This run uses the IHP SG13G2 PDK with a modified .lib file. The gates' delay, capacitance and power values were changed, so the results differ from those of the original IHP SG13G2. The other PDK files (.lef, .gds, wire RC) are unchanged.

## src/rtl/seg_frame_decoder.sv

```systemverilog
// seg_frame_decoder: receive side of the seven-segment link. It deserialises NDIGITS
// MSB-first segment patterns, decodes them to BCD and a binary value, and flags frames
// the encoder could not have produced.
`default_nettype none

module seg_frame_decoder #(
  parameter int NDIGITS = 3,
  parameter int VW      = 10
) (
  input  logic                   clk,
  input  logic                   reset,
  input  logic                   start,
  input  logic                   sbit,
  input  logic                   sbit_vld,
  output logic                   busy,
  output logic                   done,
  output logic [4*NDIGITS-1:0]   digits,
  output logic [NDIGITS-1:0]     blank_mask,
  output logic [VW-1:0]          value,
  output logic                   err
);

  localparam int IW = (NDIGITS > 1) ? $clog2(NDIGITS) : 1;

  typedef enum logic [1:0] {
    S_IDLE  = 2'd0,
    S_SHIFT = 2'd1,
    S_DONE  = 2'd2
  } state_t;

  state_t               state_q;
  logic [2:0]           bit_cnt_q;
  logic [IW-1:0]        dig_idx_q;
  logic [6:0]           shreg_q;
  logic [4*NDIGITS-1:0] dig_sh_q, dig_sh_d;
  logic [NDIGITS-1:0]   blank_sh_q, blank_sh_d;
  logic                 err_sh_q, err_sh_d;
  logic                 nonblank_q, nonblank_d;
  logic [VW-1:0]        acc_q, acc_d;

  logic [7:0] pat;
  logic [3:0] dec_digit;
  logic       dec_blank;
  logic       dec_err;
  logic       accept;
  logic       byte_end;
  logic       last_bit;

  assign accept   = (state_q == S_SHIFT) && sbit_vld;
  assign byte_end = accept && (bit_cnt_q == 3'd7);
  assign last_bit = byte_end && (dig_idx_q == '0);

  // The eighth bit is still on the wire, so the pattern is decoded before it lands in shreg.
  always_comb begin
    pat       = {shreg_q, sbit};
    dec_digit = 4'hF;
    dec_blank = 1'b0;
    dec_err   = 1'b0;
    if (pat[7]) begin
      dec_err = 1'b1;
    end else begin
      case (pat[6:0])
        7'h3F: dec_digit = 4'd0;
        7'h06: dec_digit = 4'd1;
        7'h5B: dec_digit = 4'd2;
        7'h4F: dec_digit = 4'd3;
        7'h66: dec_digit = 4'd4;
        7'h6D: dec_digit = 4'd5;
        7'h7D: dec_digit = 4'd6;
        7'h07: dec_digit = 4'd7;
        7'h7F: dec_digit = 4'd8;
        7'h67: dec_digit = 4'd9;
        7'h00: begin dec_digit = 4'd0; dec_blank = 1'b1; end
        7'h77: begin dec_digit = 4'hA; dec_err = 1'b1; end
        7'h7C: begin dec_digit = 4'hB; dec_err = 1'b1; end
        7'h39: begin dec_digit = 4'hC; dec_err = 1'b1; end
        7'h5E: begin dec_digit = 4'hD; dec_err = 1'b1; end
        7'h79: begin dec_digit = 4'hE; dec_err = 1'b1; end
        7'h71: begin dec_digit = 4'hF; dec_err = 1'b1; end
        default: dec_err = 1'b1;
      endcase
    end
  end

  always_comb begin
    dig_sh_d   = dig_sh_q;
    blank_sh_d = blank_sh_q;
    err_sh_d   = err_sh_q;
    nonblank_d = nonblank_q;
    acc_d      = acc_q;
    if (byte_end) begin
      dig_sh_d[int'(dig_idx_q)*4 +: 4] = dec_digit;
      blank_sh_d[dig_idx_q]            = dec_blank;
      // Leading blanks only: a blank LSD or a blank after any lit digit is impossible.
      err_sh_d   = err_sh_q | dec_err |
                   (dec_blank & ((dig_idx_q == '0) | nonblank_q));
      nonblank_d = nonblank_q | ~dec_blank;
      acc_d      = VW'(acc_q * VW'(10)) + {{(VW-4){1'b0}}, dec_digit};
    end
  end

  always_ff @(posedge clk or posedge reset) begin
    if (reset) begin
      state_q    <= S_IDLE;
      bit_cnt_q  <= '0;
      dig_idx_q  <= '0;
      shreg_q    <= '0;
      dig_sh_q   <= '0;
      blank_sh_q <= '0;
      err_sh_q   <= 1'b0;
      nonblank_q <= 1'b0;
      acc_q      <= '0;
      busy       <= 1'b0;
      done       <= 1'b0;
      digits     <= '0;
      blank_mask <= '0;
      value      <= '0;
      err        <= 1'b0;
    end else begin
      case (state_q)
        S_IDLE: begin
          done <= 1'b0;
          if (start) begin
            state_q    <= S_SHIFT;
            busy       <= 1'b1;
            bit_cnt_q  <= '0;
            dig_idx_q  <= IW'(NDIGITS - 1);
            shreg_q    <= '0;
            dig_sh_q   <= '0;
            blank_sh_q <= '0;
            err_sh_q   <= 1'b0;
            nonblank_q <= 1'b0;
            acc_q      <= '0;
          end
        end
        S_SHIFT: begin
          if (accept) begin
            shreg_q    <= {shreg_q[5:0], sbit};
            bit_cnt_q  <= byte_end ? 3'd0 : bit_cnt_q + 3'd1;
            dig_sh_q   <= dig_sh_d;
            blank_sh_q <= blank_sh_d;
            err_sh_q   <= err_sh_d;
            nonblank_q <= nonblank_d;
            acc_q      <= acc_d;
            if (last_bit) begin
              state_q    <= S_DONE;
              busy       <= 1'b0;
              done       <= 1'b1;
              digits     <= dig_sh_d;
              blank_mask <= blank_sh_d;
              err        <= err_sh_d;
              value      <= err_sh_d ? '0 : acc_d;
            end else if (byte_end) begin
              dig_idx_q <= dig_idx_q - IW'(1);
            end
          end
        end
        S_DONE: begin
          state_q <= S_IDLE;
          done    <= 1'b0;
        end
        default: begin
          state_q <= S_IDLE;
          busy    <= 1'b0;
          done    <= 1'b0;
        end
      endcase
    end
  end

endmodule

`default_nettype wire

```

## config.mk

```make
export PLATFORM = ihp-sg13g2
export DESIGN_NAME = seg_frame_decoder
export DESIGN_NICKNAME = d
export VERILOG_FILES = /design/src/rtl/seg_frame_decoder.sv
export SDC_FILE = /design/constraint.sdc
export NUM_CORES = 1
export LEC_CHECK = 0
export ABC_AREA = 0
export ABC_CLOCK_PERIOD_IN_PS = 2520
export BUFFER_PORTS_ARGS = -buffer_cell sg13g2_buf_2
export CORE_MARGIN = 25
export CORE_UTILIZATION = 50
export CTS_CLUSTER_DIAMETER = 100
export DETAILED_ROUTE_END_ITERATION = 7
export HOLD_SLACK_MARGIN = 0.05
export LIB_FILES = /design/modified/sg13g2_stdcell_typ_1p20V_25C.lib
export PLACE_DENSITY = 0.67
export REMOVE_ABC_BUFFERS = 1
export SYNTH_ARGS = -nofsm -noshare
export SYNTH_HDL_FRONTEND = slang
export SYNTH_SLANG_ARGS = --single-unit
```

## constraint.sdc

```tcl
create_clock -name clk -period 2.52 [get_ports clk]
set_clock_uncertainty 0.05 [all_clocks]
set_input_delay 0.252 -clock clk [delete_from_list [all_inputs] [get_ports clk]]
set_output_delay 0.252 -clock clk [all_outputs]
set_load 0.1 [all_outputs]
```

## ihp-sg13g2_excerpts/config.mk

```make
# From ihp-sg13g2/config.mk (excerpt)
# A value set with ?= is a default, which the design's own settings replace.
export DONT_USE_CELLS += \
sg13g2_lgcp_1 \
sg13g2_sighold \
sg13g2_slgcp_1 \
sg13g2_dfrbp_2
export CORE_MARGIN ?= 17.5
export PLACE_DENSITY ?= 0.65
export MIN_ROUTING_LAYER    ?= Metal2
export MAX_ROUTING_LAYER    ?= Metal5
```

## ihp-sg13g2_excerpts/tech.lef

```lef
# From ihp-sg13g2/lef/sg13g2_tech.lef (excerpt)
LAYER Metal2
  TYPE ROUTING ;
  DIRECTION VERTICAL ;
  PITCH 0.48 ;
  WIDTH 0.20 ;
END Metal2
LAYER Metal3
  TYPE ROUTING ;
  DIRECTION HORIZONTAL ;
  PITCH 0.42 ;
  WIDTH 0.20 ;
END Metal3
LAYER Metal4
  TYPE ROUTING ;
  DIRECTION VERTICAL ;
  PITCH 0.48 ;
  WIDTH 0.20 ;
END Metal4
LAYER Metal5
  TYPE ROUTING ;
  DIRECTION HORIZONTAL ;
  PITCH 0.42 ;
  WIDTH 0.20 ;
END Metal5
# From ihp-sg13g2/lef/sg13g2_stdcell.lef (excerpt)
SITE CoreSite
  CLASS CORE ;
  SIZE 0.48 BY 3.78 ;
END CoreSite
```

## ihp-sg13g2_excerpts/setRC.tcl

```tcl
# From ihp-sg13g2/setRC.tcl (excerpt)
# kohm/um and pF/um, for estimates until the routed wires are extracted.
set_layer_rc -layer Metal2 -resistance 2.53519E-03 -capacitance 1.69121E-04
set_layer_rc -layer Metal3 -resistance 1.54329E-03 -capacitance 1.82832E-04
set_layer_rc -layer Metal4 -resistance 6.31424E-04 -capacitance 1.66454E-04
set_layer_rc -layer Metal5 -resistance 6.84051E-04 -capacitance 8.57431E-05
set_wire_rc -signal -resistance 2.07259E-03 -capacitance 1.73072E-04
set_wire_rc -clock -resistance 2.48603E-03 -capacitance 1.44812E-04
```

## ihp-sg13g2_excerpts/modified/cells.lib

```liberty
/* modified .lib (not the original values) */
/* Excerpt of the modified library that the flow read. It holds, for a selection of cell families,
   the type with the most total area after synthesis (run 1). It also covers part of the worst setup
   path after layout (run 1). Some of that path's arcs have their delay table, with only the index
   points near the path's slews and loads. Where several tables fit an arc's edges, the slowest sets
   its delay; tables that set no delay on this path are left out. The other tables are samples, cut
   to their first index points. Other cells, attributes and tables are omitted. */
/* /design/modified/sg13g2_stdcell_typ_1p20V_25C.lib (modified) */
library (sg13g2_stdcell_typ_1p20V_25C) {
  delay_model : table_lookup;
  capacitive_load_unit (1,pf);
  leakage_power_unit : "1pW";
  time_unit : "1ns";
  voltage_unit : "1V";
  nom_voltage : 1.2;
  power_lut_template (POWER_7x7ds1) {
    variable_1 : input_transition_time;
    variable_2 : total_output_net_capacitance;
  }
  lu_table_template (TIMING_DELAY_7x7ds1) {
    variable_1 : input_net_transition;
    variable_2 : total_output_net_capacitance;
  }
  power_lut_template (passive_POWER_7x1ds1) {
    variable_1 : input_transition_time;
  }
  cell (sg13g2_a21o_1) {
    area : 12.7008;
    cell_leakage_power : 120.305;
    pin (X) {
      direction : "output";
      function : "((A1*A2)+B1)";
      max_capacitance : 0.3;
    }
    pin (A1) {
      direction : "input";
      capacitance : 0.00353285;
    }
    pin (A2) {
      direction : "input";
      capacitance : 0.00364954;
    }
    pin (B1) {
      direction : "input";
      capacitance : 0.00342112;
    }
  }
  cell (sg13g2_a221oi_1) {
    area : 14.5152;
    pin (Y) {
      direction : "output";
      function : "!((A1*A2)+(B1*B2)+C1)";
      max_capacitance : 0.3;
      timing () {
        related_pin : "C1";
        timing_sense : negative_unate;
        timing_type : combinational;
        when : "(!A1 * !A2 * B1 * !B2)";
        cell_rise (TIMING_DELAY_7x7ds1) {
          index_1 ("0.0186, 0.0966, 0.174, 0.3294");
          index_2 ("0.001, 0.0234");
          values ( \
            "0.0547519, 0.205097", \
            "0.0803101, 0.234162", \
            "0.0983628, 0.263022", \
            "0.123478, 0.318372" \
          );
        }
      }
    }
    pin (A1) {
      direction : "input";
      capacitance : 0.00385652;
    }
    pin (A2) {
      direction : "input";
      capacitance : 0.00390321;
    }
    pin (B1) {
      direction : "input";
      capacitance : 0.00380189;
    }
    pin (B2) {
      direction : "input";
      capacitance : 0.00392677;
    }
    pin (C1) {
      direction : "input";
      capacitance : 0.00371267;
    }
  }
  cell (sg13g2_and2_1) {
    area : 9.072;
    cell_leakage_power : 143.114;
    pin (X) {
      direction : "output";
      function : "(A*B)";
      max_capacitance : 0.3;
      timing () {
        related_pin : "A";
        timing_sense : positive_unate;
        timing_type : combinational;
        cell_rise (TIMING_DELAY_7x7ds1) {
          index_1 ("0.0186, 0.0966");
          index_2 ("0.001, 0.0234");
          values ( \
            "0.0662975, 0.135082", \
            "0.0984872, 0.168245" \
          );
        }
      }
    }
    pin (A) {
      direction : "input";
      capacitance : 0.0031782;
    }
    pin (B) {
      direction : "input";
      capacitance : 0.00317015;
    }
  }
  cell (sg13g2_buf_4) {
    area : 14.5152;
    cell_leakage_power : 273.257;
    pin (X) {
      direction : "output";
      function : "A";
      max_capacitance : 1.2;
      timing () {
        related_pin : "A";
        timing_sense : positive_unate;
        timing_type : combinational;
        cell_rise (TIMING_DELAY_7x7ds1) {
          index_1 ("0.0186, 0.0966");
          index_2 ("0.001, 0.0936, 0.156");
          values ( \
            "0.0651937, 0.134754, 0.175254", \
            "0.103557, 0.174206, 0.214495" \
          );
        }
      }
    }
    pin (A) {
      direction : "input";
      capacitance : 0.00459067;
    }
  }
  cell (sg13g2_dfrbpq_1) {
    area : 48.9888;
    cell_leakage_power : 296.099;
    pin (Q) {
      direction : "output";
      function : "IQ";
      max_capacitance : 0.3;
      timing () {
        related_pin : "CLK";
        timing_sense : non_unate;
        timing_type : rising_edge;
        cell_rise (TIMING_DELAY_7x7ds1) {
          index_1 ("0.0186, 0.0966");
          index_2 ("0.0234, 0.039, 0.0648");
          values ( \
            "0.197185, 0.235736, 0.2997", \
            "0.231135, 0.269789, 0.333435" \
          );
        }
      }
    }
    pin (CLK) {
      direction : "input";
      capacitance : 0.00393295;
      internal_power () {
        rise_power (passive_POWER_7x1ds1) {
          index_1 ("0.0186, 0.0966");
          values ( \
            "0.0146922, 0.0141785" \
          );
        }
      }
    }
    pin (D) {
      direction : "input";
      capacitance : 0.00201586;
    }
    pin (RESET_B) {
      direction : "input";
      capacitance : 0.00722306;
    }
    ff (IQ,IQN) {
      clear : "RESET_B'";
      clocked_on : "CLK";
      next_state : "D";
    }
  }
  cell (sg13g2_inv_1) {
    area : 5.4432;
    cell_leakage_power : 56.7029;
    pin (Y) {
      direction : "output";
      function : "!(A)";
      max_capacitance : 0.3;
      timing () {
        related_pin : "A";
        timing_sense : negative_unate;
        timing_type : combinational;
        cell_rise (TIMING_DELAY_7x7ds1) {
          index_1 ("0.0186, 0.0966, 0.174");
          index_2 ("0.001, 0.0234, 0.039");
          values ( \
            "0.0220042, 0.0908397, 0.137107", \
            "0.0426217, 0.136296, 0.184406", \
            "0.0529215, 0.172302, 0.226024" \
          );
        }
      }
    }
    pin (A) {
      direction : "input";
      capacitance : 0.00283878;
    }
  }
  cell (sg13g2_mux2_1) {
    area : 18.144;
    cell_leakage_power : 140.413;
    pin (X) {
      direction : "output";
      function : "(!S*A0)+(S*A1)";
      max_capacitance : 0.3;
      timing () {
        related_pin : "A0";
        timing_sense : positive_unate;
        timing_type : combinational;
        cell_rise (TIMING_DELAY_7x7ds1) {
          index_1 ("0.0186, 0.0966");
          index_2 ("0.001, 0.0234, 0.039");
          values ( \
            "0.0707639, 0.134018, 0.173778", \
            "0.102573, 0.166126, 0.205972" \
          );
        }
      }
    }
    pin (A0) {
      direction : "input";
      capacitance : 0.00280836;
    }
    pin (A1) {
      direction : "input";
      capacitance : 0.00291346;
    }
    pin (S) {
      direction : "input";
      capacitance : 0.00510081;
    }
  }
  cell (sg13g2_nand2_1) {
    area : 7.2576;
    cell_leakage_power : 73.9335;
    pin (Y) {
      direction : "output";
      function : "!(A*B)";
      max_capacitance : 0.3;
      internal_power () {
        related_pin : "B";
        rise_power (POWER_7x7ds1) {
          index_1 ("0.0186, 0.0966");
          index_2 ("0.001, 0.0234");
          values ( \
            "0.00210997, 0.00226955", \
            "0.00194495, 0.00212231" \
          );
        }
      }
    }
    pin (A) {
      direction : "input";
      capacitance : 0.0041846;
    }
    pin (B) {
      direction : "input";
      capacitance : 0.00431827;
    }
  }
  cell (sg13g2_nand3_1) {
    area : 9.072;
    pin (Y) {
      direction : "output";
      function : "!(A*B*C)";
      max_capacitance : 0.3;
      timing () {
        related_pin : "C";
        timing_sense : negative_unate;
        timing_type : combinational;
        cell_rise (TIMING_DELAY_7x7ds1) {
          index_1 ("0.0186, 0.0966, 0.174");
          index_2 ("0.001, 0.0234");
          values ( \
            "0.0329559, 0.100689", \
            "0.0648413, 0.146572", \
            "0.0832437, 0.183958" \
          );
        }
      }
    }
    pin (A) {
      direction : "input";
      capacitance : 0.00417567;
    }
    pin (B) {
      direction : "input";
      capacitance : 0.00436376;
    }
    pin (C) {
      direction : "input";
      capacitance : 0.0043198;
    }
  }
  cell (sg13g2_nor2_1) {
    area : 7.2576;
    cell_leakage_power : 48.0956;
    pin (Y) {
      direction : "output";
      function : "!(A+B)";
      max_capacitance : 0.3;
      timing () {
        related_pin : "A";
        timing_sense : negative_unate;
        timing_type : combinational;
        cell_rise (TIMING_DELAY_7x7ds1) {
          index_1 ("0.0186, 0.0966");
          index_2 ("0.001, 0.0234");
          values ( \
            "0.0364947, 0.150438", \
            "0.0570812, 0.177515" \
          );
        }
      }
    }
    pin (A) {
      direction : "input";
      capacitance : 0.003588;
    }
    pin (B) {
      direction : "input";
      capacitance : 0.00344449;
    }
  }
  cell (sg13g2_o21ai_1) {
    area : 9.072;
    cell_leakage_power : 89.9144;
    pin (Y) {
      direction : "output";
      function : "!((A1+A2)*B1)";
      max_capacitance : 0.3;
      timing () {
        related_pin : "B1";
        timing_sense : negative_unate;
        timing_type : combinational;
        when : "(!A1 * A2)";
        cell_rise (TIMING_DELAY_7x7ds1) {
          index_1 ("0.0186, 0.0966");
          index_2 ("0.001, 0.0234");
          values ( \
            "0.0351231, 0.139176", \
            "0.0669893, 0.197323" \
          );
        }
      }
      internal_power () {
        related_pin : "B1";
        rise_power (POWER_7x7ds1) {
          index_1 ("0.0186, 0.0966, 0.174");
          index_2 ("0.001, 0.0234");
          values ( \
            "0.00207137, 0.00269951", \
            "0.00188378, 0.00241082", \
            "0.00206514, 0.0022339" \
          );
        }
      }
    }
    pin (A1) {
      direction : "input";
      capacitance : 0.00407958;
    }
    pin (A2) {
      direction : "input";
      capacitance : 0.00404213;
    }
    pin (B1) {
      direction : "input";
      capacitance : 0.00388365;
    }
  }
  cell (sg13g2_or3_1) {
    area : 12.7008;
    cell_leakage_power : 91.4423;
    pin (X) {
      direction : "output";
      function : "(A+B+C)";
      max_capacitance : 0.3;
    }
    pin (A) {
      direction : "input";
      capacitance : 0.00326873;
    }
    pin (B) {
      direction : "input";
      capacitance : 0.00318481;
    }
    pin (C) {
      direction : "input";
      capacitance : 0.00302788;
    }
  }
  cell (sg13g2_or4_2) {
    area : 16.3296;
    pin (X) {
      direction : "output";
      function : "(A+B+C+D)";
      max_capacitance : 0.6;
      timing () {
        related_pin : "D";
        timing_sense : positive_unate;
        timing_type : combinational;
        cell_rise (TIMING_DELAY_7x7ds1) {
          index_1 ("0.0966, 0.174, 0.3294, 0.6408");
          index_2 ("0.001, 0.0468, 0.078");
          values ( \
            "0.149668, 0.251166, 0.311284", \
            "0.188033, 0.292843, 0.352994", \
            "0.243431, 0.355714, 0.414504", \
            "0.320298, 0.446031, 0.50592" \
          );
        }
      }
    }
    pin (A) {
      direction : "input";
      capacitance : 0.00323558;
    }
    pin (B) {
      direction : "input";
      capacitance : 0.00314386;
    }
    pin (C) {
      direction : "input";
      capacitance : 0.00310401;
    }
    pin (D) {
      direction : "input";
      capacitance : 0.00299636;
    }
  }
  cell (sg13g2_xnor2_1) {
    area : 14.5152;
    cell_leakage_power : 144.128;
    pin (Y) {
      direction : "output";
      function : "!(A^B)";
      max_capacitance : 0.3;
      timing () {
        related_pin : "A";
        timing_sense : non_unate;
        timing_type : combinational;
        cell_rise (TIMING_DELAY_7x7ds1) {
          index_1 ("0.0186, 0.0966, 0.174");
          index_2 ("0.001, 0.0234, 0.039");
          values ( \
            "0.0750666, 0.257253, 0.381359", \
            "0.113074, 0.301645, 0.426253", \
            "0.136685, 0.339986, 0.465671" \
          );
        }
      }
    }
    pin (A) {
      direction : "input";
      capacitance : 0.00567801;
    }
    pin (B) {
      direction : "input";
      capacitance : 0.00513919;
    }
  }
}
```

The following results are with the modified .lib, not the original.
## Use of the excerpt's cells after synthesis (run 1)

Instances and area:

| cell | number | area (sq um) |
|---|---|---|
| dfrbpq_1 | 63 | 3086.3 |
| o21ai_1 | 57 | 517.1 |
| nand2_1 | 52 | 377.4 |
| nor2_1 | 40 | 290.3 |
| a21o_1 | 21 | 266.7 |
| mux2_1 | 11 | 199.6 |
| xnor2_1 | 13 | 188.7 |
| and2_1 | 20 | 181.4 |
| nand3_1 | 19 | 172.4 |
| buf_4 | 11 | 159.7 |
| a221oi_1 | 8 | 116.1 |
| inv_1 | 18 | 98.0 |
| or3_1 | 3 | 38.1 |
| or4_2 | 2 | 32.7 |
| types not in the excerpt (21) | 126 | 1304.0 |
| total | 464 | 7028.4 |

## Cell delays on the worst setup path of the routed design (run 1)

Extracted parasitics: loads include the wires, and delays are computed at the effective capacitance, not at the whole load.

- Kind: reg2reg
- Launch clock arrival: 0.3262 ns

Arcs:

| cell | pins | transitions | input wire delay (ns) | input slew (ns) | fanout | output load (pF) | arc delay (ns) | arrival at the output (ns) |
|---|---|---|---|---|---|---|---|---|
| dfrbpq_1 | CLK -> Q | rise -> rise | 0.0000 | 0.0307 | 8 | 0.0468 | 0.2599 | 0.5861 |
| nand4_1 | B -> Y | rise -> fall | 0.0008 | 0.1729 | 2 | 0.0085 | 0.1900 | 0.7769 |
| or3_1 | C -> X | fall -> fall | 0.0001 | 0.1501 | 1 | 0.0042 | 0.2320 | 1.0090 |
| o21ai_1 | B1 -> Y | fall -> rise | 0.0000 | 0.0539 | 2 | 0.0129 | 0.1111 | 1.1201 |
| or4_2 | D -> X | rise -> rise | 0.0001 | 0.2240 | 1 | 0.0055 | 0.2164 | 1.3366 |
| a21oi_1 | A1 -> Y | rise -> fall | 0.0001 | 0.0473 | 5 | 0.0281 | 0.1521 | 1.4888 |
| o21ai_1 | A2 -> Y | fall -> rise | 0.0004 | 0.1571 | 4 | 0.0225 | 0.3648 | 1.8539 |
| a221oi_1 | A1 -> Y | rise -> fall | 0.0001 | 0.3449 | 1 | 0.0040 | 0.1529 | 2.0069 |
| a221oi_1 | C1 -> Y | fall -> rise | 0.0000 | 0.1170 | 4 | 0.0225 | 0.2350 | 2.2420 |
| nand4_1 | C -> Y | rise -> fall | 0.0003 | 0.3011 | 1 | 0.0047 | 0.1878 | 2.4301 |
| nand3_1 | C -> Y | fall -> rise | 0.0000 | 0.1209 | 1 | 0.0036 | 0.0807 | 2.5108 |

- Data arrival time: 2.5108 ns
- Required time: 2.6892 ns
- Path slack: 0.1783 ns

The following results are with the modified .lib, not the original.
==> impl_metrics.toml, run 1 <==
[layout]
nets = 535
n_antenna_cell = 0
post-route-util = 0.575
design_area_mm2 = 0.00770
finalNonFillerCells = 529
drive_gt1_frac = 0.115
area_growth_pct = 9.50

[cts]
htreeDepth = 4
clockBufferDepth = 2
hold_buffers = 0
clk_latency_ps = 330
cts.repair.resized = 0
cts.sinks = 63
cts_tree = "built"
clockRootBuffer = "buf_4"
numCtsBuffers = 17
clk_pin_slew_ps = 30
cts_setup_buffers = 0

[grt]
grt_first_pass_wirelength_mm = 22.3
grt_overflow = 0
grt_pass1_vias = 3525
grt_max_degree = 17
antenna_found_initial = 0
grt_use_total = 0.0663

[yosys]
synth.area.top_cells = "dfrbpq_1 44%, o21ai_1 7.4%, nand2_1 5.4%"
syn_area_mm2 = 0.00703
yosys-top-cells-count = "63 x dfrbpq_1, 57 x o21ai_1, 52 x nand2_1"
synth_top_area_share = 0.439
seq_area_frac_synth = 0.439
synth_top_cell_by_area = "dfrbpq_1"
avgSynthCellArea_um2 = 15.1
yosysMostFrequentCell = "dfrbpq_1"
synth_flop_cell = "dfrbpq_1"
synth.distinct_cells = 35
synth_cells = 464
ys_warn_count = 1
synth-seq-cells = 63

[sta]
worst_pin_slew_ps = 361
min_period_ps = 2340
hold_viol = 0
fmax_mhz = 427
relSlewSlack = 0.856
drv_fanout = 1
whs_ps = 173
setup_viol = 0
finalMaxSlewViolations = 0
rsz0062_at_grt = "false"
period_share = 0.929
worst_slack_ps = 178
fin_tns_setup_ps = 0

[power_and_ir_drop]
powerDensity_mw_per_mm2 = 687
ir_drop_uv = 11100
power_leakage_nw = 403
power_mw = 5.29

[routing]
first_pass_iters = 4
wire_per_inst_um = 25.5
wl_metal2_mm = 6.84
antenna_left = 0
wl_metal3_mm = 6.27
drt_iter0_drc = 216
dr_wl_metal4_um = 373
routed_wl_mm = 13.5
vias = 3508
drc = 0
vias_per_cell = 6.63

[run_status]
failed_checks = "fanout limit"
status = "complete, but fails checks"

[critical_path]
r2r_start = "shreg_q[3]$_DFFE_PP0P_"
crit_arrival_ps = 2510
cp_max_fo = 8
crit_required_ps = 2690
critPathKind = "reg -> reg"
critPathLaunch = "shreg_q[3]$_DFFE_PP0P_"
crit_path_end_kind = "flip-flop"
worst_setup_path_start_kind = "flip-flop"

[die]
io_pins = 33
core_area_mm2 = 0.0134
die-area_mm2 = 0.0284
rows = 30
tap_cells = 0
die_x_um = 169
die_h_um = 169
start_util = 0.525

[place]
place_ws_ps = 85.1
gp_congestion = 0.506
hpwl_mm = 10.5
placedCellCount = 511
numPortBuffers = 32
place_area_mm2 = 0.00729

[hold_path]
min_path_type = "in -> reg"
min_from = "sbit_vld"

[flow_run]
cap_violations = 0
==> path summary, 6_finish.rpt <==
| path | end | slack, ps | cells after the start |
|---|---|---|---|
| max | acc_q[5]$_DFFE_PP0P_ | 180 | 10 |
| min | err_sh_q$_DFFE_PP0P_ | 170 | 4 |
| max reg2reg | acc_q[5]$_DFFE_PP0P_ | 180 | 10 |
| min reg2reg | nonblank_q$_DFFE_PP0P_ | 210 | 2 |
| max in group asynchronous | acc_q[7]$_DFFE_PP0P_ | 1690 | 4 |
| min in group asynchronous | digits[5]$_DFFE_PP0P_ | 210 | 2 |
==> cells in the final DEF (no fill, tap or decap), drive strengths merged, types with 6 or more instances in the layout <==
master	count
buf	99
dfrbpq	63
o21ai	57
nand2	53
nor2	41
a21oi	25
inv	22
a21o	21
and2	20
nand3	19
a22oi	15
xnor2	13
nor3	11
mux2	11
nor2b	8
a221oi	8
and3	7
nand4	7
nand2b	6
xor2	6
==> where the power goes <==
| part | switching [mW] | internal [mW] |
|---|---|---|
| Combinational | 1.19 | 0.670 |
| Clock | 0.342 | 0.582 |
| Sequential | 0.208 | 2.29 |
==> worst max-delay path, cell delays in order, from the launching register on <==
cell      delay (ps)
dfrbpq_1         260
nand4_1          190
or3_1            230
o21ai_1          110
or4_2            220
a21oi_1          150
o21ai_1          360
a221oi_1         150
a221oi_1         240
nand4_1          190
nand3_1           80
==> registers in the layout (all words and copies together) (netlist names), 2 cells and up <==
| register | flops |
|---|---|
| dig_idx_q | 2 |
| acc_q | 9 |
| blank_sh_q | 2 |
| value | 10 |
| shreg_q | 7 |
| state_q | 2 |
| blank_mask | 3 |
| digits | 12 |
| dig_sh_q | 8 |
| bit_cnt_q | 3 |
==> cell families after synthesis <==
family | Yosys count | synth area share
xor gates and xnor gates | 19 | 0.0392
AOI/OAI and AO/OA | 126 | 0.184
muxes | 11 | 0.0284
buffers and inverters | 56 | 0.0736
and+or+nand+nor | 189 | 0.235
DFF | 63 | 0.439
==> final cells by class <==
type / count / area, um^2
flip-flops and latches: 63 / 3090
repair buffers: 81 / 648
clock buffers: 18 / 406
inverters: 22 / 131
multi-input cells: 345 / 3430
fillers: 732 / 5690
==> per-layer routing <==
metal	part of all wire	track usage
Metal3	0.47	0.107
Metal2	0.51	0.164
Metal4	0.028	0.000158
Metal5	0	0
Note: power is estimated with default switching activity, not from simulation.
==> run 2, diff against run 1 <==
--- a/config.mk
+++ b/config.mk
@@ -12,9 +12,10 @@
 export CORE_UTILIZATION = 50
 export CTS_CLUSTER_DIAMETER = 100
 export DETAILED_ROUTE_END_ITERATION = 7
+export GPL_ROUTABILITY_DRIVEN = 0
 export HOLD_SLACK_MARGIN = 0.05
 export LIB_FILES = /design/modified/sg13g2_stdcell_typ_1p20V_25C.lib
-export PLACE_DENSITY = 0.67
+export PLACE_DENSITY = 0.7
 export REMOVE_ABC_BUFFERS = 1
 export SYNTH_ARGS = -nofsm -noshare
 export SYNTH_HDL_FRONTEND = slang
==> constraint.sdc (replaced) <==
create_clock -name clk -period 2.52 [get_ports clk]
set_clock_uncertainty 0.05 [all_clocks]
set_input_delay 0.504 -clock clk [delete_from_list [all_inputs] [get_ports clk]]
set_output_delay 0.504 -clock clk [all_outputs]
set_load 0.1 [all_outputs]
The following results are with the modified .lib, not the original.
==> run 2 against run 1 <==
- the flow still finishes with violations (fanout limit)
- total power increased by 0.32%
- utilization rose by 0.62 points
- global-route usage decreased by 0.13 points
- hold slack better by 31 ps
- critical path type unchanged
==> impl_metrics.toml, run 2 (same netlist as run 1, synthesis figures left out) <==
[place]
hpwl_mm = 10.4
place_ws_ps = -16.8
numPortBuffers = 32

[routing]
drt_iter0_drc = 258
first_pass_iters = 4
routed_wl_mm = 13.2
drc = 0
vias_per_cell = 6.47
antenna_left = 0
wire_per_inst_um = 24.5
vias = 3494

[cts]
cts_tree = "built"
cts.sinks = 63
cts.repair.resized = 0
clockRootBuffer = "buf_4"
htreeDepth = 4
numCtsBuffers = 17
clk_pin_slew_ps = 30
hold_buffers = 0
cts_setup_buffers = 0
clk_latency_ps = 330
clockBufferDepth = 2

[layout]
area_growth_pct = 10.7
largest_register_ffs = 12
layout_common_cells = "63 x dfrbpq_1, 57 x o21ai_1, 57 x buf_1"
n_antenna_cell = 0
reg.largest.list = "digits x12, value x10, acc_q x9"
nets = 546
top_register = "digits"
final_common_cell = "dfrbpq_1"
drive_gt1_frac = 0.117

[sta]
worst_slack_ps = 239
period_share = 0.905
whs_ps = 204
relSlewSlack = 0.862
drv_fanout = 1
hold_viol = 0
rsz0062_at_grt = "false"
setup_viol = 0
worst_pin_slew_ps = 347
fmax_mhz = 438
finalMaxSlewViolations = 0
min_period_ps = 2280

[die]
die-area_mm2 = 0.0284
start_util = 0.525
io_pins = 33
die_x_um = 169
rows = 30
die_h_um = 169
tap_cells = 0
core_area_mm2 = 0.0134

[run_status]
failed_checks = "fanout limit"
status = "complete, but fails checks"

[power_and_ir_drop]
power_leakage_nw = 395
ir_drop_uv = 10000
powerDensity_mw_per_mm2 = 682

[critical_path]
rrSetupSlack_ps = 240
cp_max_fo = 5
crit_arrival_ps = 2450
r2r-end = "value[5]$_DFFE_PP0P_"
crit_path_end_kind = "flip-flop"
critPathKind = "reg -> reg"
reg2reg_depth = 12
crit_required_ps = 2690
cp-endpoint = "value[5]$_DFFE_PP0P_"
worst_setup_path_start_kind = "flip-flop"
critPathLaunch = "shreg_q[0]$_DFFE_PP0P_"
r2r_start = "shreg_q[0]$_DFFE_PP0P_"

[grt]
antenna_found_initial = 0
grt_pass1_vias = 3542
grt_first_pass_wirelength_mm = 21.9
grt_overflow = 0
grt_use_total = 0.0650
grt_max_degree = 17

[flow_run]
cap_violations = 0

[hold_path]
min_path_type = "reg -> reg"
==> run 2: per-stage QoR <==
step / setup TNS, ps / area, um^2 / power [mW] / cells / utilization
finish: 0 / 7780 / 5.30 / 540 / 0.581
global route: 0 / 7780 / 5.57 / 540 / 0.581
CTS: 0 / 7780 / 5.32 / 540 / 0.581
detailed placement: -30.1 / 7370 / 4.39 / 522 / 0.551
global placement: 0 / 7370 / 4.36 / 522 / 0.551
floorplan: -11250 / 6640 / 3.89 / 430 / -
==> run 2: how the worst min path moves through the flow <==
stage / from / to / slack (ps) / depth (start not counted)
2_1_floorplan: nonblank_q$_DFFE_PP0P_ / nonblank_q$_DFFE_PP0P_ / 190 / 2
3_3_place_gp: nonblank_q$_DFFE_PP0P_ / nonblank_q$_DFFE_PP0P_ / 200 / 2
3_5_place_dp: nonblank_q$_DFFE_PP0P_ / nonblank_q$_DFFE_PP0P_ / 200 / 2
4_1_cts: nonblank_q$_DFFE_PP0P_ / nonblank_q$_DFFE_PP0P_ / 210 / 2
5_1_grt: nonblank_q$_DFFE_PP0P_ / nonblank_q$_DFFE_PP0P_ / 230 / 2
6_report: nonblank_q$_DFFE_PP0P_ / nonblank_q$_DFFE_PP0P_ / 200 / 2
==> run 2: cell type report <==
class,instances,area (um^2)
inverter,22,131
fill,743,5610
sequential,63,3090
clock buffer,18,406
timing repair buffer,92,731
multi-input combinational,345,3430
==> run 2: critical path: stages (launching register included) <==
cell      delay [ps]
dfrbpq_1         190
buf_1            120
nand2_1          120
nand2b_1         130
a21oi_1           50
or4_2            410
a21oi_2          150
a221oi_1         160
or3_1            250
a221oi_1         140
buf_1            160
nand4_1          160
nand3_1           90
==> run 2: power breakdown <==
group | switching [mW] | internal, mW | total [mW]
sequential | 0.202 | 2.29 | 2.49
combinational | 1.20 | 0.691 | 1.89
clock | 0.341 | 0.582 | 0.924
==> run 2: routing by layer <==
layer   part of all wire  vias to the layer above  GRT usage  routed length (um)
Metal5                 0                        -          0                   0
Metal4             0.033                        0    0.00126                 438
Metal1                 -                     1809          -                   -
Metal3              0.47                       95      0.108                6240
Metal2              0.49                     1590      0.156                6540
==> run 3, diff against run 2 <==
--- a/config.mk
+++ b/config.mk
@@ -16,6 +16,7 @@
 export HOLD_SLACK_MARGIN = 0.05
 export LIB_FILES = /design/modified/sg13g2_stdcell_typ_1p20V_25C.lib
 export PLACE_DENSITY = 0.7
+export RECOVER_POWER = 25
 export REMOVE_ABC_BUFFERS = 1
 export SYNTH_ARGS = -nofsm -noshare
 export SYNTH_HDL_FRONTEND = slang
The following results are with the modified .lib, not the original.
==> run 3 against run 2 <==
- the run still ends with fanout limit unresolved
- largest power group unchanged
- wire length down 0.14%
- first-iteration DRC count up 2.7%
- critical path type unchanged
- critical endpoint unchanged
- clock power about the same
==> impl_metrics.toml, run 3 (same netlist as run 1, synthesis figures left out) <==
[run_status]
status = "complete, but fails checks"
failed_checks = "fanout limit"

[sta]
fmax_mhz = 438
relSlewSlack = 0.862
worst_pin_slew_ps = 347
setup_viol = 0
period_share = 0.906
drv_fanout = 1
fin_tns_setup_ps = 0
finalMaxSlewViolations = 0
hold_viol = 0
whs_ps = 204
min_period_ps = 2280
rsz0062_at_grt = "false"

[layout]
post-route-util = 0.581
reg.largest.list = "digits x12, value x10, acc_q x9"
layout_common_cells = "63 x dfrbpq_1, 58 x buf_1, 57 x o21ai_1"
largest_register_ffs = 12
top_register = "digits"
final_common_cell = "dfrbpq_1"
drive_gt1_frac = 0.115
nets = 546
n_antenna_cell = 0
area_growth_pct = 10.7

[power_and_ir_drop]
power.share.clock = 0.174
powerDensity_mw_per_mm2 = 682
p_sw_mw = 1.74
internal_power_mw = 3.56
ir_drop_uv = 10000
power_leakage_nw = 395
pwr-share-seq = 0.470
power_mw = 5.30
comb_power_share = 0.356
switching_share = 0.328

[routing]
antenna_left = 0
dr_wl_metal4_um = 413
routed_wl_mm = 13.2
first_pass_iters = 4
drt_iter0_drc = 265
vias = 3490
wire_per_inst_um = 24.5
wl_metal2_mm = 6.54
drc = 0
wl_metal3_mm = 6.25
vias_per_cell = 6.46

[cts]
cts_tree = "built"
clockBufferDepth = 2
clk_latency_ps = 330
hold_buffers = 0
cts_setup_buffers = 0
numCtsBuffers = 17
cts.repair.resized = 0
htreeDepth = 4
clockRootBuffer = "buf_4"
cts.sinks = 63
clk_pin_slew_ps = 30

[critical_path]
worst_setup_path_start_kind = "flip-flop"
critPathKind = "reg -> reg"
crit_required_ps = 2690
cp_max_fo = 5
crit_path_end_kind = "flip-flop"
crit_arrival_ps = 2450

[die]
die-area_mm2 = 0.0284
io_pins = 33
die_x_um = 169
die_h_um = 169
tap_cells = 0
rows = 30
core_area_mm2 = 0.0134
start_util = 0.525

[place]
hpwl_mm = 10.4
numPortBuffers = 32

[grt]
grt_max_degree = 17
grt_first_pass_wirelength_mm = 21.9
grt_overflow = 0
grt_use_total = 0.0650
grt_pass1_vias = 3542
antenna_found_initial = 0

[hold_path]
min_path_type = "reg -> reg"

[flow_run]
cap_violations = 0
run 3: layout make-up:
class	count	area [um^2]
Sequential cell	63	3090
Timing Repair Buffer	92	729
Fill cell	742	5610
Multi-Input combinational cell	345	3430
Inverter	22	131
Clock buffer	18	406
run 3: power groups by stage:
| stage | sequential, mW | combinational [mW] | clock, mW |
|---|---|---|---|
| 6_report | 2.49 | 1.89 | 0.925 |
| 5_1_grt | 2.52 | 2.06 | 0.986 |
| 4_1_cts | 2.49 | 1.88 | 0.942 |
| 3_5_place_dp | 2.51 | 1.88 | 0 |
| 3_3_place_gp | 2.51 | 1.85 | 0 |
| 2_1_floorplan | 2.82 | 1.07 | 0 |
run 3: worst max-delay path, stage by stage (launching register included):
cell and delay, ps:
dfrbpq_1 190, buf_1 120, nand2_1 120, nand2b_1 130, a21oi_1 50, or4_2 410
a21oi_2 150, a221oi_1 160, or3_1 250, a221oi_1 140, buf_1 160, nand4_1 160
nand3_1 90
run 3: routing by layer:
layer / part of all wire / GRT usage / vias to the layer above
Metal1: - / - / 1809
Metal2: 0.50 / 0.156 / 1592
Metal3: 0.47 / 0.108 / 89
Metal4: 0.031 / 0.00126 / 0
Metal5: 0 / 0 / -
run 3: path summary, 6_finish.rpt:
kind,startpoint,endpoint,slack [ps],cells after the start
max,shreg_q[0]$_DFFE_PP0P_,value[5]$_DFFE_PP0P_,240,12
min,nonblank_q$_DFFE_PP0P_,nonblank_q$_DFFE_PP0P_,200,2
max reg2reg,shreg_q[0]$_DFFE_PP0P_,value[5]$_DFFE_PP0P_,240,12
min reg2reg,nonblank_q$_DFFE_PP0P_,nonblank_q$_DFFE_PP0P_,200,2
max in group asynchronous,reset,dig_idx_q[0]$_DFFE_PP0P_,1320,4
min in group asynchronous,reset,digits[4]$_DFFE_PP0P_,540,2
run 3: stage by stage:
step	setup WS, ps	cells	area [um^2]
after floorplan	-693	430	6640
after global placement	24.2	522	7370
after detailed placement	-16.8	522	7370
after CTS	272	540	7780
after global routing	49.4	540	7780
final	237	540	7780
